===== src/rtl/keypad_pkg.sv =====
// Shared types for the keypad event queue.
// Key code constants and debounce FSM states.
package keypad_pkg;

  localparam logic [3:0] KEY_A    = 4'hA;
  localparam logic [3:0] KEY_B    = 4'hB;
  localparam logic [3:0] KEY_C    = 4'hC;
  localparam logic [3:0] KEY_D    = 4'hD;
  localparam logic [3:0] KEY_STAR = 4'hE;
  localparam logic [3:0] KEY_HASH = 4'hF;

  localparam int CODE_W = 4;

  typedef enum logic [1:0] {
    IDLE,
    PRESS_WAIT,
    HELD,
    RELEASE_WAIT
  } deb_state_e;

endpackage


===== src/rtl/sync_fifo.sv =====
// First-word-fall-through FIFO with count/full/empty.
// A push while full is accepted only if a pop frees a slot that cycle.
module sync_fifo #(
  parameter  int WIDTH = 4,
  parameter  int DEPTH = 8,
  localparam int AW    = $clog2(DEPTH),
  localparam int CW    = AW + 1
) (
  input  logic             clk,
  input  logic             rst,
  input  logic             push,
  input  logic [WIDTH-1:0] wdata,
  input  logic             pop,
  output logic [WIDTH-1:0] rd_data,
  output logic [CW-1:0]    count,
  output logic             full,
  output logic             empty,
  output logic             dropped
);

  logic [WIDTH-1:0] mem_q [DEPTH];
  logic [AW-1:0]    wr_ptr_q, wr_ptr_d;
  logic [AW-1:0]    rd_ptr_q, rd_ptr_d;
  logic [CW-1:0]    count_q, count_d;
  logic             do_push, do_pop;

  assign empty   = (count_q == '0);
  assign full    = (count_q == CW'(DEPTH));
  assign count   = count_q;
  assign rd_data = empty ? '0 : mem_q[rd_ptr_q];
  assign dropped = push && !do_push;

  always_comb begin
    do_pop   = pop && !empty;
    do_push  = push && (!full || do_pop);
    wr_ptr_d = wr_ptr_q + AW'(do_push);
    rd_ptr_d = rd_ptr_q + AW'(do_pop);
    count_d  = count_q + CW'(do_push) - CW'(do_pop);
  end

  always_ff @(posedge clk or posedge rst) begin
    if (rst) begin
      wr_ptr_q <= '0;
      rd_ptr_q <= '0;
      count_q  <= '0;
    end else begin
      wr_ptr_q <= wr_ptr_d;
      rd_ptr_q <= rd_ptr_d;
      count_q  <= count_d;
    end
  end

  always_ff @(posedge clk) begin
    if (do_push) begin
      mem_q[wr_ptr_q] <= wdata;
    end
  end

endmodule


===== src/rtl/keypad_event_queue.sv =====
// Keypad scanner front end: synchronise, debounce, queue key-down events.
// One event per debounced press; CPU drains codes from a FWFT FIFO.
module keypad_event_queue
  import keypad_pkg::*;
#(
  parameter  int DEBOUNCE_CYCLES = 200000,
  parameter  int DEPTH           = 8,
  localparam int CW              = $clog2(DEPTH) + 1,
  localparam int DW              = $clog2(DEBOUNCE_CYCLES + 1)
) (
  input  logic              clk,
  input  logic              rst,
  input  logic              raw_press,
  input  logic [CODE_W-1:0] raw_code,
  input  logic              rd_en,
  output logic [CODE_W-1:0] rd_data,
  output logic              empty,
  output logic              full,
  output logic [CW-1:0]     count,
  output logic              overflow,
  input  logic              clr_ovf,
  output logic              key_held,
  output logic [CODE_W-1:0] held_code
);

  localparam logic [DW-1:0] DONE     = DW'(DEBOUNCE_CYCLES - 1);
  localparam logic [DW-1:0] DCNT_MAX = {DW{1'b1}};

  logic              press_s1_q, press_s2_q;
  logic [CODE_W-1:0] code_s1_q, code_s2_q;

  deb_state_e        state_q, state_d;
  logic [DW-1:0]     dcnt_q, dcnt_d, dcnt_inc;
  logic [CODE_W-1:0] cand_q, cand_d;
  logic [CODE_W-1:0] held_code_q, held_code_d;
  logic              key_held_q, key_held_d;
  logic              push_q, push_d;
  logic              overflow_q, overflow_d;
  logic              fifo_drop;

  always_ff @(posedge clk or posedge rst) begin
    if (rst) begin
      press_s1_q <= 1'b0;
      press_s2_q <= 1'b0;
      code_s1_q  <= '0;
      code_s2_q  <= '0;
    end else begin
      press_s1_q <= raw_press;
      press_s2_q <= press_s1_q;
      code_s1_q  <= raw_code;
      code_s2_q  <= code_s1_q;
    end
  end

  // Saturate so a stalled state can never wrap into a false match.
  assign dcnt_inc = (dcnt_q == DCNT_MAX) ? dcnt_q : dcnt_q + DW'(1);

  always_comb begin
    state_d     = state_q;
    dcnt_d      = dcnt_q;
    cand_d      = cand_q;
    held_code_d = held_code_q;
    key_held_d  = key_held_q;
    push_d      = 1'b0;
    unique case (state_q)
      IDLE: begin
        if (press_s2_q) begin
          cand_d  = code_s2_q;
          dcnt_d  = DW'(1);
          state_d = PRESS_WAIT;
        end
      end
      PRESS_WAIT: begin
        if (!press_s2_q) begin
          state_d = IDLE;
        end else if (code_s2_q != cand_q) begin
          cand_d = code_s2_q;
          dcnt_d = DW'(1);
        end else if (dcnt_q == DONE) begin
          push_d      = 1'b1;
          held_code_d = cand_q;
          key_held_d  = 1'b1;
          state_d     = HELD;
        end else begin
          dcnt_d = dcnt_inc;
        end
      end
      HELD: begin
        if (!press_s2_q) begin
          dcnt_d  = DW'(1);
          state_d = RELEASE_WAIT;
        end
      end
      RELEASE_WAIT: begin
        if (press_s2_q) begin
          state_d = HELD;
        end else if (dcnt_q == DONE) begin
          key_held_d = 1'b0;
          state_d    = IDLE;
        end else begin
          dcnt_d = dcnt_inc;
        end
      end
      default: state_d = IDLE;
    endcase
  end

  always_ff @(posedge clk or posedge rst) begin
    if (rst) begin
      state_q     <= IDLE;
      dcnt_q      <= '0;
      cand_q      <= '0;
      held_code_q <= '0;
      key_held_q  <= 1'b0;
      push_q      <= 1'b0;
    end else begin
      state_q     <= state_d;
      dcnt_q      <= dcnt_d;
      cand_q      <= cand_d;
      held_code_q <= held_code_d;
      key_held_q  <= key_held_d;
      push_q      <= push_d;
    end
  end

  sync_fifo #(
    .WIDTH (CODE_W),
    .DEPTH (DEPTH)
  ) u_fifo (
    .clk     (clk),
    .rst     (rst),
    .push    (push_q),
    .wdata   (held_code_q),
    .pop     (rd_en),
    .rd_data (rd_data),
    .count   (count),
    .full    (full),
    .empty   (empty),
    .dropped (fifo_drop)
  );

  always_comb begin
    overflow_d = overflow_q;
    if (fifo_drop) begin
      overflow_d = 1'b1;
    end else if (clr_ovf) begin
      overflow_d = 1'b0;
    end
  end

  always_ff @(posedge clk or posedge rst) begin
    if (rst) begin
      overflow_q <= 1'b0;
    end else begin
      overflow_q <= overflow_d;
    end
  end

  assign overflow  = overflow_q;
  assign key_held  = key_held_q;
  assign held_code = held_code_q;

endmodule


===== config.mk =====
export PLATFORM = asap7
export DESIGN_NAME = keypad_event_queue
export DESIGN_NICKNAME = d
export VERILOG_FILES = /design/src/rtl/keypad_pkg.sv /design/src/rtl/sync_fifo.sv /design/src/rtl/keypad_event_queue.sv
export SDC_FILE = /design/constraint.sdc
export NUM_CORES = 1
export LEC_CHECK = 0
export ABC_AREA = 1
export BUFFER_PORTS_ARGS = -buffer_cell BUFx2_ASAP7_75t_R
export CAP_MARGIN = 20
export CORE_UTILIZATION = 55
export CORNER = WC
export CTS_BUF_LIST = BUFx4_ASAP7_75t_R
export DETAILED_ROUTE_END_ITERATION = 12
export PLACE_DENSITY = 0.72
export SLEW_MARGIN = 25
export SYNTH_ARGS = -nofsm -noshare
export SYNTH_HDL_FRONTEND = slang
export SYNTH_HIERARCHICAL = 1
export SYNTH_MINIMUM_KEEP_SIZE = 0
export SYNTH_SLANG_ARGS = --single-unit

===== constraint.sdc =====
# times in ps, capacitances in fF
create_clock -name clk -period 590 [get_ports clk]
set_input_delay 88.5 -clock clk [delete_from_list [all_inputs] [get_ports clk]]
set_output_delay 88.5 -clock clk [all_outputs]
set_load 2 [all_outputs]

==> results of run 1 <==
==> cell type report <==
cell class / count / area [um^2]
multi-input cells: 300 / 31.6
clock buffers: 9 / 0.919
well taps: 80 / 2.33
clock inverters: 7 / 0.525
inverters: 80 / 3.70
fillers: 618 / 45.0
repair buffers: 31 / 2.26
tie cells: 51 / 2.23
flip-flops and latches: 83 / 28.7
==> registers in the layout, summed over array words and instances (netlist names) <==
name             cells
push_q               1
u_fifo/wr_ptr_q      3
press_s1_q           1
u_fifo/mem_q        32
press_s2_q           1
state_q              2
code_s1_q            4
overflow             1
held_code            4
u_fifo/rd_ptr_q      3
cand_q               4
dcnt_q              18
code_s2_q            4
u_fifo/count         4
key_held             1
==> path summary, 6_finish.rpt <==
check,slack (ps),depth (start not counted),to
max,39,6,rd_data[2]
min,17,2,code_s1_q[0]$_DFF_PP0_
max reg2reg,79,7,dcnt_q[0]$_DFFE_PP0P_
min reg2reg,61,1,code_s2_q[2]$_DFF_PP0_
max in group asynchronous,420,3,dcnt_q[7]$_DFFE_PP0P_
min in group asynchronous,21,2,overflow$_DFFE_PP0P_
==> critical path, cell delays in order, from the launching register on <==
cell and delay [ps]:
DFFASRHQNx1 138, INVx2 58, AO21x1 45, AO21x1 35, AO21x1 35, AOI21x1 18
BUFx2 38
==> power by group <==
group / internal, uW / leakage [uW] / switching, uW
clock network: 25.6 / 0.0226 / 45.5
registers: 131 / 0.199 / 20.9
logic: 74.0 / 0.522 / 81.7
total: 231 / 0.743 / 148
==> layout by cell type (no fill, tap or decap), drive strengths merged, types with 2 or more instances in the layout <==
cell type   n
AOI21      18
TIEHI      51
OA211       2
NOR3        2
XNOR2       5
OR3        13
OAI22       3
OA21        8
AND3        6
OAI21      48
DFFASRHQN  51
NOR2       38
DFFHQN     32
AO22        2
AO21       56
XOR2        9
NAND3       5
INV        87
BUF        40
NAND2      67
AND2       10
OR2         4
==> metrics by stage <==
step / utilization / setup WS, ps / total power [uW]
detailed placement: 0.600 / 83.3 / 313
global placement: 0.600 / 91.3 / 310
floorplan: - / 126 / 290
CTS: 0.616 / 12.3 / 383
finish: 0.616 / 39.0 / 380
global route: 0.616 / 14.3 / 396
==> logic make-up after synthesis <==
logic type / Yosys count / synth area share
fa+ha+maj: 1 / 0.00312
flops: 83 / 0.438
compound gates: 138 / 0.222
other cells: 2 / 0.00134
simple gates: 147 / 0.223
xor+xnor: 14 / 0.0343
buf+inv: 95 / 0.0790
==> repair_timing <==
action                     CTS  global route
hold buffers                 5             0
resized for setup            0             1
setup endpoints to repair    0             4
hold endpoints to repair     5             0
setup buffers                0             0
==> per-layer routing <==
metal	wire length, um	GRT usage	vias to the layer above	share of wire
M1	-	-	1621	-
M5	21	0.0229	0	0.021
M6	0	0	0	0
M7	0	0	-	0
M2	386	0.172	2209	0.39
M4	52	0.0202	25	0.052
M3	539	0.166	127	0.54
==> impl_metrics.csv, run 1 <==
group,metric,value,unit
critical_path,cp-end-kind,"output pin",
status,status,"complete, no violations",
cts,clockRootBuffer,"BUFx4",
cts,clock_latency,93,ps
placement,detailed_place.area,70.4,um^2
die,num_rows,40,
placement,placedCellCount,620,
sta,setup-tns-final,0,ps
sta,finalCriticalPeriod,551,ps
logic_synthesis,avgSynthCellArea,0.136,um^2
sta,min_period_over_period,0.934,
die,initial_core_util,0.559,
logic_synthesis,yosys.area.top_type,"DFFASRHQNx1",
logic_synthesis,synthTopCellsByCount,"75 x INVx1, 59 x NAND2x1, 56 x AO21x1",
die,ioPinCount,25,
critical_path,cp_max_fo,10,
sta,rsz0062_at_grt,"no",
logic_synthesis,yosysUniqueCellTypes,37,
logic_synthesis,synth_seq_area_share,0.438,
cts,cts_made_buffers,9,
die,die_area,167,um^2
sta,setup_violations,0,
global_routing,grt-ovfl-total,0,
drt,routed_wl,999,um
critical_path,crit_start,"u_fifo/rd_ptr_q[1]$_DFF_PP0_",
cts,htreeDepth,3,
logic_synthesis,synthArstFlopShare,0.614,
drt,vias,3982,
global_routing,grt_max_degree,22,
logic_synthesis,yosysMostFrequentCell,"INVx1",
sta,hold_viol,0,
global_routing,grtUsageTotal,0.0781,
sta,skew,6.18,ps
die,die_height,12.9,um
drt,via_per_inst,6.21,
final_layout,antennaDiodeCount,0,
die,die_w,12.9,um
cts,cts_tree,"built",
critical_path,crit_type,"reg2out",
final_layout,syn_to_final_growth,10.2,%
sta,fmax,1810,MHz
final_layout,drive_gt1_frac,0.196,
logic_synthesis,synthTopCellsByArea,"DFFASRHQNx1 30%, DFFHQNx1 14%, OAI21x1 8.5%",
sta,fin_hold_ws,16.7,ps
global_routing,first_global_vias,3832,
global_routing,grt_first_pass_wirelength,1.68,mm
placement,gp_congestion,0.528,
final_layout,fin_cells,641,
drt,drt-pass1-iter-count,2,
pwr,power_density,5260,nW/um^2
sta,worst_pin_slew,180,ps
cts,ctsLongestPathBuffers,2,
logic_synthesis,ys_seq_elements,83,
critical_path,start_kind,"flip-flop",
pwr,p_leak,0.743,uW
logic_synthesis,yosys_warnings,33,
logic_synthesis,synth.cell_area,65.5,um^2
flow_run,cap_violations,0,
die,core,117,um^2
drt,routedWlPerCell,1.56,um
sta,max-slew-margin-rel,0.436,
critical_path,worstPathArrival,463,ps
logic_synthesis,synth_top_area_frac,0.295,
logic_synthesis,synthCells,480,
drt,drc,0,
placement,port_buffers,24,
cts,clk_pin_slew,38,ps
worst_hold_path,min_from,"raw_code[0]",
final_layout,nets,566,
critical_path,crit-reg2reg-launch,"state_q[1]$_DFFE_PP0P_",
cts,cts_sinks,83,
placement,dp_hpwl,764,um
drt,drt_first_iter_violations,61,
logic_synthesis,synthFlopType,"DFFASRHQNx1",
drt,drtAntennaViolNets,0,
critical_path,crit_required,501,ps
worst_hold_path,hold_class,"in2reg",
pwr,peakVddDrop,4200,uV
sta,slew_violations,0,
final_layout,design_area,72.2,um^2
Note: power is estimated with default switching activity, not from simulation.
==> run 2, diff against run 1 <==
--- a/config.mk
+++ b/config.mk
@@ -8,11 +8,11 @@
 export ABC_AREA = 1
 export BUFFER_PORTS_ARGS = -buffer_cell BUFx2_ASAP7_75t_R
 export CAP_MARGIN = 20
-export CORE_UTILIZATION = 55
+export CORE_UTILIZATION = 63
 export CORNER = WC
 export CTS_BUF_LIST = BUFx4_ASAP7_75t_R
 export DETAILED_ROUTE_END_ITERATION = 12
-export PLACE_DENSITY = 0.72
+export PLACE_DENSITY = 0.81
 export SLEW_MARGIN = 25
 export SYNTH_ARGS = -nofsm -noshare
 export SYNTH_HDL_FRONTEND = slang
==> impl_metrics.csv, run 2 (same netlist as run 1, synthesis figures left out) <==
group,metric,value,unit
die,die_height,12.2,um
drt,drt_first_iter_violations,81,
cts,clockRootBuffer,"BUFx4",
cts,clk_pin_slew,40,ps
final_layout,final_cell_mix,"73 x INVx1, 59 x NAND2x1, 56 x AO21x1",
die,ioPinCount,25,
critical_path,slowest_stage,"DFFASRHQNx1",
placement,dp_hpwl,754,um
placement,port_buffers,24,
sta,setup_slack,41.0,ps
global_routing,grt_first_pass_wirelength,1.66,mm
critical_path,crit-reg2reg-launch,"state_q[1]$_DFFE_PP0P_",
drt,routedWlPerCell,1.56,um
pwr,power,382,uW
cts,cts_tree,"built",
sta,max-slew-margin-rel,0.411,
cts,cts_sinks,83,
drt,routed_wl,989,um
global_routing,m2_usage,0.176,
final_layout,final_common_cell,"INVx1",
critical_path,crit_type,"reg2out",
pwr,p_leak,0.744,uW
global_routing,use_m4,0.0190,
drt,drc,0,
critical_path,crit_chain,"INVx2 > AO21x1 > AO21x1 > AO21x1 > AOI21x1 > BUFx2",
sta,rsz0062_at_grt,"no",
final_layout,nets,565,
worst_hold_path,worstHoldPathCells,2,
sta,skew,6.69,ps
critical_path,cp_max_fo,10,
cts,cts_made_buffers,9,
drt,vias,3981,
drt,wl_m4,64,um
final_layout,antennaDiodeCount,0,
cts,htreeDepth,3,
final_layout,syn_to_final_growth,10.3,%
sta,min_period_over_period,0.930,
final_layout,largest_reg_flops,32,
flow_run,cap_violations,0,
critical_path,crit_required,501,ps
die,core,101,um^2
pwr,peakVddDrop,4150,uV
status,status,"complete, no violations",
sta,hold_viol,0,
sta,fmax,1820,MHz
die,die_w,12.2,um
sta,slew_violations,0,
worst_hold_path,hold_end,"code_s1_q[1]$_DFF_PP0_",
worst_hold_path,hold_class,"in2reg",
placement,placedCellCount,613,
pwr,power_density,5290,nW/um^2
final_layout,fin_cells,634,
sta,setup_violations,0,
sta,worst_pin_slew,188,ps
worst_hold_path,min_from,"raw_code[1]",
drt,via_per_inst,6.28,
drt,wl_m2,357,um
critical_path,r2r.worst_path.cells,7,
drt,wl_m3,544,um
final_layout,fill_cells,521,
global_routing,grt_max_degree,42,
critical_path,cp-end-kind,"output pin",
cts,clock_latency,94,ps
global_routing,grt-ovfl-total,0,
global_routing,busiest_layer,"M3",
critical_path,max_stage_delay,138,ps
die,num_rows,37,
global_routing,first_global_vias,3767,
critical_path,r2r_end,"dcnt_q[0]$_DFFE_PP0P_",
final_layout,drive_gt1_frac,0.198,
final_layout,largest_registers,"u_fifo/mem_q: 32 flops, dcnt_q: 18 flops",
critical_path,cp_top_family,"flip-flops",
placement,gp_congestion,0.543,
drt,drt-pass1-iter-count,3,
critical_path,worst-path-buf-inv,2,
sta,setup-tns-final,0,ps
critical_path,reg2reg_slack,77,ps
sta,finalCriticalPeriod,549,ps
global_routing,grtUsageTotal,0.0854,
die,initial_core_util,0.646,
critical_path,worstPathArrival,460,ps
critical_path,start_kind,"flip-flop",
drt,drtAntennaViolNets,0,
placement,post-place-ws,84.2,ps
critical_path,cpMostUsedCell,"AO21x1",
final_layout,regMostFlops,"u_fifo/mem_q",
global_routing,grt_use_m3,0.192,
cts,post-cts-setup-buffers,0,
final_layout,post-route-util,0.712,
cts,ctsLongestPathBuffers,2,
die,die_area,149,um^2
==> run 2: cell types whose count changed in the layout (fill, tap and decap cells not counted), sizes merged <==
cell	delta
CKINVDC	+1
INV	-2
==> run 2: layout make-up <==
| type | count | area (um^2) | share of cell area |
|---|---|---|---|
| tie | 51 | 2.23 | 0.0309 |
| sequential | 83 | 28.7 | 0.397 |
| timing repair buffer | 30 | 2.19 | 0.0303 |
| multi-input combinational | 300 | 31.6 | 0.437 |
| clock buffer | 10 | 1.02 | 0.0141 |
| tap | 74 | 2.16 | 0.0299 |
| clock inverter | 6 | 0.700 | 0.00969 |
| inverter | 80 | 3.72 | 0.0515 |
==> run 2: worst max path at each step <==
stage | from | endpoint | slack (ps) | depth (start not counted)
3_5_place_dp | state_q[1]$_DFFE_PP0P_ | dcnt_q[0]$_DFFE_PP0P_ | 84 | 7
3_3_place_gp | state_q[1]$_DFFE_PP0P_ | dcnt_q[0]$_DFFE_PP0P_ | 92 | 7
5_1_grt | u_fifo/rd_ptr_q[1]$_DFF_PP0_ | rd_data[1] | 18 | 6
6_report | u_fifo/rd_ptr_q[1]$_DFF_PP0_ | rd_data[3] | 41 | 6
2_1_floorplan | u_fifo/count[1]$_DFF_PP0_ | u_fifo/count[2]$_DFF_PP0_ | 126 | 7
4_1_cts | u_fifo/rd_ptr_q[1]$_DFF_PP0_ | rd_data[1] | 14 | 6
==> run 2: what timing repair did <==
item	4_1_cts	5_1_grt
endpoints found under the setup margin	0	4
resized for setup	0	1
hold endpoints to repair	5	0
hold buffers	5	0
==> run 2: metal layers <==
| metal | vias up | part of all wire |
|---|---|---|
| M1 | 1619 | - |
| M2 | 2181 | 0.36 |
| M3 | 154 | 0.55 |
| M4 | 27 | 0.065 |
| M5 | 0 | 0.023 |
| M6 | 0 | 0 |
| M7 | - | 0 |
==> run 2: power breakdown <==
group / total (uW) / internal [uW] / switching [uW]
sequential: 152 / 131 / 21.0
combinational: 156 / 73.9 / 81.5
clock: 73.9 / 27.8 / 46.1
total: 382 / 233 / 149
==> run 2: metrics by stage <==
step,hold WS (ps),instance area (um^2)
CTS,13.2,72.2
global placement,67.7,70.1
global route,8.48,72.3
finish,14.7,72.3
floorplan,67.2,67.7
detailed placement,68.6,70.2
==> run 3, diff against run 2 <==
--- a/config.mk
+++ b/config.mk
@@ -5,7 +5,6 @@
 export SDC_FILE = /design/constraint.sdc
 export NUM_CORES = 1
 export LEC_CHECK = 0
-export ABC_AREA = 1
 export BUFFER_PORTS_ARGS = -buffer_cell BUFx2_ASAP7_75t_R
 export CAP_MARGIN = 20
 export CORE_UTILIZATION = 63
==> impl_metrics.csv, run 3 <==
group,metric,value,unit
status,status,"complete, no violations",
cts,cts_sinks,83,
final_layout,regMostFlops,"u_fifo/mem_q",
sta,max-slew-margin-rel,0.475,
logic_synthesis,synth_top_area_frac,0.296,
drt,topRoutingLayerUsed,"M5",
critical_path,start_kind,"flip-flop",
logic_synthesis,synth.cell_area,65.3,um^2
die,die_height,12.2,um
drt,drt-pass1-iter-count,4,
placement,gp_congestion,0.555,
drt,drt_first_iter_violations,137,
critical_path,r2r.worst_path.cells,5,
pwr,power,310,uW
sta,setup-tns-final,0,ps
final_layout,final_common_cell,"INVx1",
global_routing,grtUsageTotal,0.0905,
logic_synthesis,yosys_warnings,33,
final_layout,syn_to_final_growth,9.69,%
drt,routed_wl,1.05,mm
pwr,clockPowerShare,0.235,
cts,clockRootBuffer,"BUFx4",
die,ioPinCount,25,
worst_hold_path,hold_end,"code_s1_q[2]$_DFF_PP0_",
critical_path,max_stage_delay,99,ps
sta,rsz0062_at_grt,"no",
critical_path,crit_type,"reg2out",
pwr,power_density,4330,nW/um^2
drt,wl_m2,392,um
global_routing,grt-ovfl-total,0,
cts,htreeDepth,3,
sta,skew,6.35,ps
critical_path,crit_chain,"BUFx2 > AND2x2 > AO21x1 > OAI21x1 > OA211x2 > BUFx2",
logic_synthesis,synthTopCellsByCount,"64 x INVx1, 51 x DFFASRHQNx1, 36 x AND3x1",
cts,cts_tree,"built",
cts,clk_pin_slew,40,ps
drt,routedWlPerCell,1.71,um
die,num_rows,37,
sta,min_period_over_period,0.929,
drt,vias,4190,
critical_path,r2r_end,"dcnt_q[7]$_DFFE_PP0P_",
final_layout,fin_cells,613,
final_layout,largest_reg_flops,32,
global_routing,grt_max_degree,32,
cts,cts_made_buffers,9,
flow_run,cap_violations,0,
die,initial_core_util,0.644,
final_layout,seqCellArea,28.7,um^2
die,core,101,um^2
worst_hold_path,worstHoldPathCells,2,
pwr,p_int,198,uW
critical_path,cpMostUsedCell,"BUFx2",
sta,finalCriticalPeriod,548,ps
critical_path,cp-end-kind,"output pin",
final_layout,multi_input_area,31.3,um^2
logic_synthesis,ys_seq_elements,83,
pwr,peakVddDrop,2730,uV
pwr,seqPwrFrac,0.419,
logic_synthesis,yosys.area.top_type,"DFFASRHQNx1",
critical_path,cp_max_fo,22,
sta,hold_viol,0,
pwr,comb_power_share,0.346,
logic_synthesis,synthFlopType,"DFFASRHQNx1",
final_layout,post-route-util,0.706,
logic_synthesis,avgSynthCellArea,0.142,um^2
placement,dp_hpwl,786,um
worst_hold_path,min_from,"raw_code[2]",
final_layout,final_cell_mix,"63 x INVx1, 51 x DFFASRHQNx1, 51 x TIEHIx1",
pwr,power.share.switching,0.358,
final_layout,fill_cells,533,
drt,via_per_inst,6.84,
logic_synthesis,synth_seq_area_share,0.439,
critical_path,reg2reg_slack,67,ps
die,die_area,148,um^2
sta,slew_violations,0,
final_layout,drive_gt1_frac,0.334,
placement,placedCellCount,590,
critical_path,crit_required,501,ps
logic_synthesis,synthTopCellsByArea,"DFFASRHQNx1 30%, DFFHQNx1 14%, AND3x1 4.8%",
pwr,p_switching,111,uW
sta,worst_pin_slew,168,ps
critical_path,worst-path-buf-inv,2,
cts,post-cts-setup-buffers,0,
worst_hold_path,hold_class,"in2reg",
drt,wl_m3,559,um
final_layout,nets,544,
drt,drtAntennaViolNets,0,
global_routing,first_global_vias,3840,
critical_path,crit-reg2reg-launch,"dcnt_q[10]$_DFFE_PP0P_",
sta,setup_violations,0,
final_layout,largest_registers,"u_fifo/mem_q: 32 flops, dcnt_q: 18 flops",
cts,ctsLongestPathBuffers,2,
global_routing,grt_first_pass_wirelength,1.77,mm
sta,fmax,1830,MHz
final_layout,antennaDiodeCount,0,
logic_synthesis,yosysUniqueCellTypes,47,
die,die_w,12.2,um
critical_path,worstPathArrival,459,ps
pwr,p_leak,0.785,uW
cts,clock_latency,94,ps
critical_path,slowest_stage,"DFFASRHQNx1",
drt,drc,0,
logic_synthesis,synthCells,461,
critical_path,cp_top_family,"compound AO/OA/AOI/OAI gates",
sta,fin_hold_ws,15.0,ps
logic_synthesis,synthArstFlopShare,0.614,
placement,port_buffers,24,
drt,wl_m4,74,um
logic_synthesis,yosysMostFrequentCell,"INVx1",
## run 3: changes by cell type after synthesis, moves of 11 or more
cell     previous run  this run
AND2x2              9        22
AND3x1              6        36
AO21x1             56        19
AO21x2              0        24
INVx1              75        64
NAND2x1            59        11
NOR2x1             27        11
NOR2x2             11         0
OAI21x1            48         8
## run 3: worst max path at each step
stage | startpoint | slack, ps | cells after the start | to
3_3_place_gp | dcnt_q[10]$_DFFE_PP0P_ | 82 | 5 | dcnt_q[7]$_DFFE_PP0P_
6_report | u_fifo/rd_ptr_q[0]$_DFF_PP0_ | 42 | 6 | rd_data[1]
4_1_cts | u_fifo/rd_ptr_q[0]$_DFF_PP0_ | 39 | 6 | rd_data[2]
5_1_grt | u_fifo/rd_ptr_q[0]$_DFF_PP0_ | 19 | 6 | rd_data[1]
3_5_place_dp | dcnt_q[10]$_DFFE_PP0P_ | 76 | 5 | dcnt_q[7]$_DFFE_PP0P_
2_1_floorplan | dcnt_q[10]$_DFFE_PP0P_ | 114 | 6 | dcnt_q[7]$_DFFE_PP0P_
## run 3: timing repair
| action | in CTS | in global routing |
|---|---|---|
| gates resized for setup | 0 | 0 |
| hold endpoints to repair | 5 | 0 |
| hold buffers | 5 | 0 |
## run 3: worst reg2reg max path: cells and delay by family, from the launching register on
kind	cells	stage delay, ps
compound gates	2	119
flops	1	128
simple gates	3	272
## run 3: per-stage QoR
step	worst slack, ps	instance area (um^2)
after floorplan	114	67.5
after global placement	82.2	69.5
after detailed placement	76.1	69.5
after CTS	38.5	71.4
after global routing	19.3	71.6
final	42.1	71.6
## run 3: area by class of cell
class	instances	area share
multi-input combinational	285	0.436
clock inverter	7	0.00794
tap	74	0.0301
inverter	67	0.0419
sequential	83	0.400
timing repair buffer	37	0.0397
tie	51	0.0311
clock buffer	9	0.0128
## run 3: routing by layer
layer,vias to the layer above,track usage
M7,-,0
M6,0,0
M5,0,0.0290
M4,28,0.0195
M3,208,0.193
M2,2289,0.201
M1,1665,-
## run 3: logic make-up (layout without fill, tap and decap cells)
group,Yosys count,count (layout),share of synthesized area
buffers and inverters,91,120,0.0813
DFF,83,83,0.439
other,2,51,0.00134
xor gates and xnor gates,16,16,0.0395
and+or+nand+nor,158,158,0.243
adders and majority gates,1,1,0.00313
AOI/OAI and AO/OA,110,110,0.193
## run 3: power by group through the flow
stage | sequential [uW] | combinational, uW | clock, uW
after floorplan | 129 | 101 | 0
after global placement | 134 | 107 | 0
after detailed placement | 134 | 107 | 0
after CTS | 130 | 108 | 73.7
after global routing | 131 | 113 | 78.1
final | 130 | 107 | 72.9
